**src/rtl/lf_meas_ctrl.sv**
```systemverilog
// Auto-scaled low-frequency counter sequencer: measures one si period in clk ticks,
// then drives an external divider (K/period, then /10 steps) down to a 4-digit result.
module lf_meas_ctrl #(
    parameter int unsigned CLK_HZ     = 50_000_000,
    parameter int unsigned DW         = 40,
    parameter int unsigned PW         = 32,
    parameter int unsigned MAX_PERIOD = 100_000_000
) (
    input  logic          clk,
    input  logic          reset,
    input  logic          start,
    input  logic          si,
    input  logic          div_ready,
    input  logic          div_done,
    input  logic [DW-1:0] div_quo,
    output logic          div_start,
    output logic [DW-1:0] div_dvnd,
    output logic [DW-1:0] div_dvsr,
    output logic          ready,
    output logic          done_tick,
    output logic [13:0]   bin,
    output logic [1:0]    dp_pos,
    output logic          err,
    output logic          ovf
);

    typedef enum logic [2:0] {IDLE, WAIT1, MEAS, DIV0, DWAIT, DIV10, DONE} state_t;

    localparam logic [DW-1:0] DVND_MHZ = DW'(64'(CLK_HZ) * 64'd1000);
    localparam logic [PW-1:0] CNT_MAX  = PW'(MAX_PERIOD);
    localparam logic [DW-1:0] BIN_MAX  = DW'(9999);

    state_t        state_q, state_d;
    logic [PW-1:0] cnt_q, cnt_d;
    logic [1:0]    scale_q, scale_d;
    logic [DW-1:0] dvnd_q, dvnd_d;
    logic [DW-1:0] dvsr_q, dvsr_d;
    logic [13:0]   bin_q, bin_d;
    logic [1:0]    dp_q, dp_d;
    logic          err_q, err_d;
    logic          ovf_q, ovf_d;
    logic [2:0]    si_sync_q, st_sync_q;
    logic          si_rise, st_rise;

    // Two synchroniser flops, third flop for edge detection.
    assign si_rise = si_sync_q[1] & ~si_sync_q[2];
    assign st_rise = st_sync_q[1] & ~st_sync_q[2];

    always_ff @(posedge clk or negedge reset) begin
        if (!reset) begin
            state_q   <= IDLE;
            cnt_q     <= '0;
            scale_q   <= '0;
            dvnd_q    <= '0;
            dvsr_q    <= '0;
            bin_q     <= '0;
            dp_q      <= '0;
            err_q     <= 1'b0;
            ovf_q     <= 1'b0;
            si_sync_q <= '0;
            st_sync_q <= '0;
        end else begin
            state_q   <= state_d;
            cnt_q     <= cnt_d;
            scale_q   <= scale_d;
            dvnd_q    <= dvnd_d;
            dvsr_q    <= dvsr_d;
            bin_q     <= bin_d;
            dp_q      <= dp_d;
            err_q     <= err_d;
            ovf_q     <= ovf_d;
            si_sync_q <= {si_sync_q[1:0], si};
            st_sync_q <= {st_sync_q[1:0], start};
        end
    end

    always_comb begin
        state_d   = state_q;
        cnt_d     = cnt_q;
        scale_d   = scale_q;
        dvnd_d    = dvnd_q;
        dvsr_d    = dvsr_q;
        bin_d     = bin_q;
        dp_d      = dp_q;
        err_d     = err_q;
        ovf_d     = ovf_q;
        div_start = 1'b0;
        case (state_q)
            IDLE: begin
                if (st_rise) begin
                    state_d = WAIT1;
                    cnt_d   = '0;
                    scale_d = '0;
                    bin_d   = '0;
                    dp_d    = '0;
                    err_d   = 1'b0;
                    ovf_d   = 1'b0;
                end
            end
            WAIT1: begin
                if (si_rise) begin
                    state_d = MEAS;
                    cnt_d   = PW'(1);
                end else if (cnt_q == CNT_MAX) begin
                    state_d = DONE;
                    err_d   = 1'b1;
                end else begin
                    cnt_d = cnt_q + PW'(1);
                end
            end
            MEAS: begin
                // A rise coinciding with the timeout still yields a valid period.
                if (si_rise) begin
                    state_d = DIV0;
                    dvnd_d  = DVND_MHZ;
                    dvsr_d  = DW'(cnt_q);
                end else if (cnt_q == CNT_MAX) begin
                    state_d = DONE;
                    err_d   = 1'b1;
                end else begin
                    cnt_d = cnt_q + PW'(1);
                end
            end
            DIV0: begin
                if (div_ready) begin
                    div_start = 1'b1;
                    state_d   = DWAIT;
                end
            end
            DWAIT: begin
                if (div_done) begin
                    if (div_quo <= BIN_MAX) begin
                        state_d = DONE;
                        bin_d   = div_quo[13:0];
                        dp_d    = scale_q;
                    end else if (scale_q == 2'd3) begin
                        state_d = DONE;
                        ovf_d   = 1'b1;
                        bin_d   = 14'd9999;
                        dp_d    = scale_q;
                    end else begin
                        state_d = DIV10;
                        dvnd_d  = div_quo;
                        dvsr_d  = DW'(10);
                    end
                end
            end
            DIV10: begin
                if (div_ready) begin
                    div_start = 1'b1;
                    scale_d   = scale_q + 2'd1;
                    state_d   = DWAIT;
                end
            end
            DONE:    state_d = IDLE;
            default: state_d = IDLE;
        endcase
    end

    assign div_dvnd  = dvnd_q;
    assign div_dvsr  = dvsr_q;
    assign ready     = (state_q == IDLE);
    assign done_tick = (state_q == DONE);
    assign bin       = bin_q;
    assign dp_pos    = dp_q;
    assign err       = err_q;
    assign ovf       = ovf_q;

endmodule
```
**config.mk**
```make
export PLATFORM = asap7
export DESIGN_NAME = lf_meas_ctrl
export DESIGN_NICKNAME = d
export VERILOG_FILES = /design/src/rtl/lf_meas_ctrl.sv
export SDC_FILE = /design/constraint.sdc
export NUM_CORES = 1
export LEC_CHECK = 0
export ABC_CLOCK_PERIOD_IN_PS = 444
export BUFFER_PORTS_ARGS = -buffer_cell BUFx3_ASAP7_75t_R
export CORE_ASPECT_RATIO = 1.1
export CORE_MARGIN = 1
export CORE_UTILIZATION = 30
export CORNER = TC
export CTS_BUF_LIST = BUFx16f_ASAP7_75t_R
export DETAILED_ROUTE_END_ITERATION = 16
export PLACE_DENSITY_LB_ADDON = 0.08
export SLEW_MARGIN = 20
export SYNTH_ARGS = -nofsm -noshare
export SYNTH_HDL_FRONTEND = slang
export SYNTH_SLANG_ARGS = --single-unit
export TNS_END_PERCENT = 5
```
**constraint.sdc**
```tcl
# times in ps, capacitances in fF
create_clock -name clk -period 444 [get_ports clk]
set_clock_uncertainty 5 [all_clocks]
set_input_delay 88.8 -clock clk [delete_from_list [all_inputs] [get_ports clk]]
set_output_delay 88.8 -clock clk [all_outputs]
set_load 1 [all_outputs]
```
# [Word-level counts from Yosys, hierarchy flattened]
# Cells that the tools add are included.
[totals] latch_bits=0 reg_bits=141 ramBits=0 elab_cells=99 in_bits=46 rom_bits=0 memories=0
[classes] shifts=0 bitwise=4 n_reduce_logical=15 magnitude_cmp=1 div=0 mul=0 add_sub_neg=2 mux=46 n_eq_ne=20
[op_table] cell="$mux W40" count=8
[op_table] cell="$pmux W40 S2" count=2
[op_table] cell="$mux W32" count=4
[op_table] cell="$pmux W32 S3" count=1
[op_table] cell="$mux W14" count=4
[op_table] cell="$le A40 B14 Y1 const B" count=1
[op_table] cell="$add A32 B1 Y32 const B" count=1
[op_table] cell="$eq A32 B27 Y1 const B" count=1
[op_table] cell="$pmux W14 S2" count=1
[op_table] cell="$mux W3" count=6
[op_table] cell="$ne A2 B2 Y1 const B" count=8
[op_table] cell="$pmux W3 S5" count=1
[op_table] cell="$mux W2" count=7
[op_table] cell="$reduce_and A5 Y1" count=2
[op_table] cell="$eq A3 B3 Y1 const B" count=3
[op_table] cell="$reduce_and A3 Y1" count=3
[op_table] cell="$mux W1" count=8
[op_table] cell="$pmux W2 S2" count=2
[op_table] cell="$reduce_and A4 Y1" count=2
[op_table] cell="$reduce_bool A2 Y1" count=4
[op_table] cell="$eq A3 B2 Y1 const B" count=2
[op_table] cell="$ne A2 B1 Y1 const B" count=3
[op_table] cell="$pmux W1 S2" count=2
[op_table] cell="$reduce_or A2 Y1" count=2
[op_table] cell="8 further kinds" count=10

# [Depth between registers and ports, before layout]
[logic_depth] word_depth=5 mapped_depth=9 mapped_depth_nobuf=6

# [Least setup slack after synthesis]
# OpenSTA, ideal clock, no wires.
[synth_timing] kind="input to register" startpoint="in div_quo[37]" endpoint="reg dvsr_q[18], in the netlist div_dvsr[18]" n_path_buf=2 arrival_ps=348.3 slack_ps=69.1 setup_ps=21.7 stages=8 cell_sequence="OR4x1 > OR4x1 > OR3x1 > NOR2x1 > OR2x2 > BUFx2 > BUFx2 > AO32x1"
[synth_between] elab_chain_cells=3
[synth_rtl] element="from (decl)" line_no="15" rtl="input logic [DW-1:0] div_quo,"
[synth_rtl] element="$le A40 B14 Y1" line_no="132" rtl="if (div_quo <= BIN_MAX) begin"
[synth_rtl] element="$ne A2 B2 Y1 (no source line)"
[synth_rtl] element="$reduce_and A5 Y1 (no source line)"
[synth_rtl] element="to (signal assigned)" line_no="67" rtl="dvsr_q <= dvsr_d;"
[synth_rtl] element="to (decl)" line_no="37" rtl="logic [DW-1:0] dvsr_q, dvsr_d;"
# No other way between the ends.
# A chain may end at the register's enable or synchronous reset.

# [Worst setup path in the final report]
[layout_timing] startpoint="reg cnt_q[1]" endpoint="reg cnt_q[29]"
[layout_between] elab_chain_cells=4 elab_cells_between_ends=6
[layout_rtl] element="from (decl)" line_no="34" rtl="logic [PW-1:0] cnt_q, cnt_d;"
[layout_rtl] element="from (signal assigned)" line_no="64" rtl="cnt_q <= cnt_d;"
[layout_rtl] element="$add A32 B1 Y32 / $eq A32 B27 Y1 (equally long branches)"
[layout_rtl] element="$mux W32 (*)" line_no="104, 117"
[layout_rtl] element="$mux W32, on equally long branches" line_no="113, 101"
[layout_rtl] element="$pmux W32 S3 (*)" line_no="88" rtl="case (state_q)"
# Every way passes the cells marked *; elsewhere a longest branch is shown, timed or not. The select of a mux whose other input is x is not followed.

==> flow_metrics.tcl <==
set metrics [dict create \
    crit_chain "OR3x1 -> OR5x1 -> OR3x2 -> OR5x1 -> OA21x2 -> AOI211x1" \
    grt_pass1_wl_mm 3.64 \
    postCtsResizedCells 0 \
    setup_ws_ps 41.8 \
    fin_setup_tns_ps 0 \
    yosys.area.top_type "DFFASRHQNx1" \
    crit_path_top_delay_cell "DFFASRHQNx1" \
    dr.pass1.iters 3 \
    final_cell_mix "BUFx3, DFFASRHQNx1, TIEHIx1" \
    maxSlewViolCount 0 \
    peakVddDrop_mv 4.74 \
    synthArstFlopShare 1.00 \
    core_area_um2 308 \
    grt_overflow 0 \
    holdBufCountCts 0 \
    synth_top_flop_cell "DFFASRHQNx1" \
    clkLatencyLatePin_ps 62 \
    leakagePower_nw 93.7 \
    crit_path_max_fanout 7 \
    numPortBuffers 138 \
    required_ps 475 \
    period_share 0.906 \
    postCtsSetupBuffers 0 \
    fin_nets 944 \
    drc_errors 0 \
    postRouteAntennaNets 0 \
    clkTransAtPathRegs_ps 12 \
    synth_top_area_frac 0.537 \
    final_common_cell "BUFx3" \
    fin_cells 1047 \
    tightestPinTransition_ps 164 \
    syn_area_um2 93.9 \
    fin_area_um2 121 \
    synth-seq-cells 133 \
    nFillCells 1542 \
    cts_buffers 17 \
    crit_top_cell "OR5x1" \
    cts_tree "done" \
    track_usage 0.0738 \
    max_freq_ghz 2.49 \
    ys_types 36 \
    clkSinkCount 133 \
    rsz0062_at_grt "false" \
    placementRows 68 \
    die-height_um 20.6 \
    netlist_top_cells_area "DFFASRHQNx1, INVx1, AO22x1" \
    place_inst 1015 \
    cp.arrival_ps 433 \
    cts_htree_levels 4 \
    cts_max_path_buffers 2 \
    path_class "flip-flop to flip-flop" \
    num_io_pins 147 \
    wire_per_inst_um 2.23 \
    gp_congestion 0.554 \
    fp.dieArea_um2 388 \
    cts_root_buf "BUFx16f" \
    avgSynthCellArea_um2 0.151 \
    yosysWarnings 1 \
    vias_per_cell 6.51 \
    status "completed" \
    power_density_nw_per_um2 10400 \
    grt_max_degree 56 \
    place_area_um2 115 \
    cap_violations 0 \
    fp.dieW_um 18.9 \
    drtIter0Drc 136 \
    syn2layout_area_growth_pct 29.4 \
    setup_violations 0 \
    hpwl_mm 1.76 \
    initial_core_util 0.304 \
    drive_gt1_frac 0.295 \
    crit_path_end_kind "flip-flop" \
    hp-class "primary input to flip-flop" \
    cp-start-kind "flip-flop" \
    cpPeakStageDelay_ps 79 \
    period_minus_slack_ps 402 \
    hold_viol 0 \
    ys_seq_area_frac 0.537 \
    pre_cts_slack_ps 42.2 \
    vias 6818 \
    grt_pass1_vias 6506 \
    synthCells 623 \
    maxSlewHeadroom 0.487 \
    insertedDiodeCount 0 \
    routed_wl_mm 2.34 \
    whs_ps 25.1 \
]
-- flip-flops by register name, indices dropped and copies added (netlist names) --
signal and count:
err 1, dp_pos 2, div_dvnd 40, si_sync_q 3, ovf 1, state_q 3, bin 14, cnt_q 32
div_dvsr 32, scale_q 2, st_sync_q 3
-- where the power goes --
group,total (mW),internal (mW),switching (mW)
registers,0.372,0.337,0.0350
clock network,0.448,0.273,0.175
logic,0.444,0.204,0.239
-- metrics by stage --
stage	util	power, mW
floorplan	-	0.684
global placement	0.372	0.821
detailed placement	0.372	0.823
CTS	0.394	1.27
global route	0.394	1.31
finish	0.394	1.26
-- cell type report --
cell class,instances,area (µm²),area share
tie cells,141,6.17,0.0508
flip-flops and latches,133,50.4,0.415
repair buffers,160,14.2,0.117
clock inverters,15,1.12,0.00925
clock buffers,17,5.45,0.0449
inverters,131,5.73,0.0472
well taps,136,3.97,0.0327
multi-input cells,314,34.3,0.283
-- critical path: cells and delay by family, from the launching register on --
family / cells / cell delay [ps]
AND/OR/NAND/NOR: 4 / 241
flip-flops: 1 / 79
AO/OA/AOI/OAI: 2 / 52
-- synthesized netlist by cell type (12+ instances only) --
| library cell | n |
|---|---|
| AND2x2 | 23 |
| AND3x1 | 31 |
| AO21x1 | 22 |
| AO22x1 | 25 |
| AOI22x1 | 17 |
| BUFx2 | 40 |
| DFFASRHQNx1 | 133 |
| INVx1 | 131 |
| NAND2x1 | 12 |
| NOR2x1 | 12 |
| OA21x2 | 16 |
| OAI22x1 | 20 |
| OR3x1 | 30 |
| OR4x1 | 16 |
-- layer usage --
metal  part of all wire  wire length [µm]  up-vias  global-route usage
M7                    0                 0        -                   0
M6                    0                 0        0                   0
M5                0.024                57        0              0.0190
M4                0.057               133       79              0.0204
M2                 0.43               997     3914               0.176
M1                    -                 -     2504                   -
M3                 0.49              1150      321               0.146
-- cells by family after synthesis --
family | after synthesis | share of synthesized area
AOI/OAI and AO/OA | 140 | 0.184
and+or+nand+nor | 161 | 0.160
xor gates and xnor gates | 13 | 0.0222
buffers and inverters | 174 | 0.0962
other | 2 | 0.000932
DFF | 133 | 0.537
-- final timing paths --
path,from,slack (ps),to,cells after the start
max,cnt_q[1],42,cnt_q[29],6
min,si,25,si_sync_q[0],1
max reg2reg,cnt_q[1],42,cnt_q[29],6
min reg2reg,st_sync_q[0],42,st_sync_q[1],1
max in group asynchronous,reset,268,div_dvnd[32],2
min in group asynchronous,reset,43,bin[3],1
No activity file was read; power rests on OpenSTA's default activity.
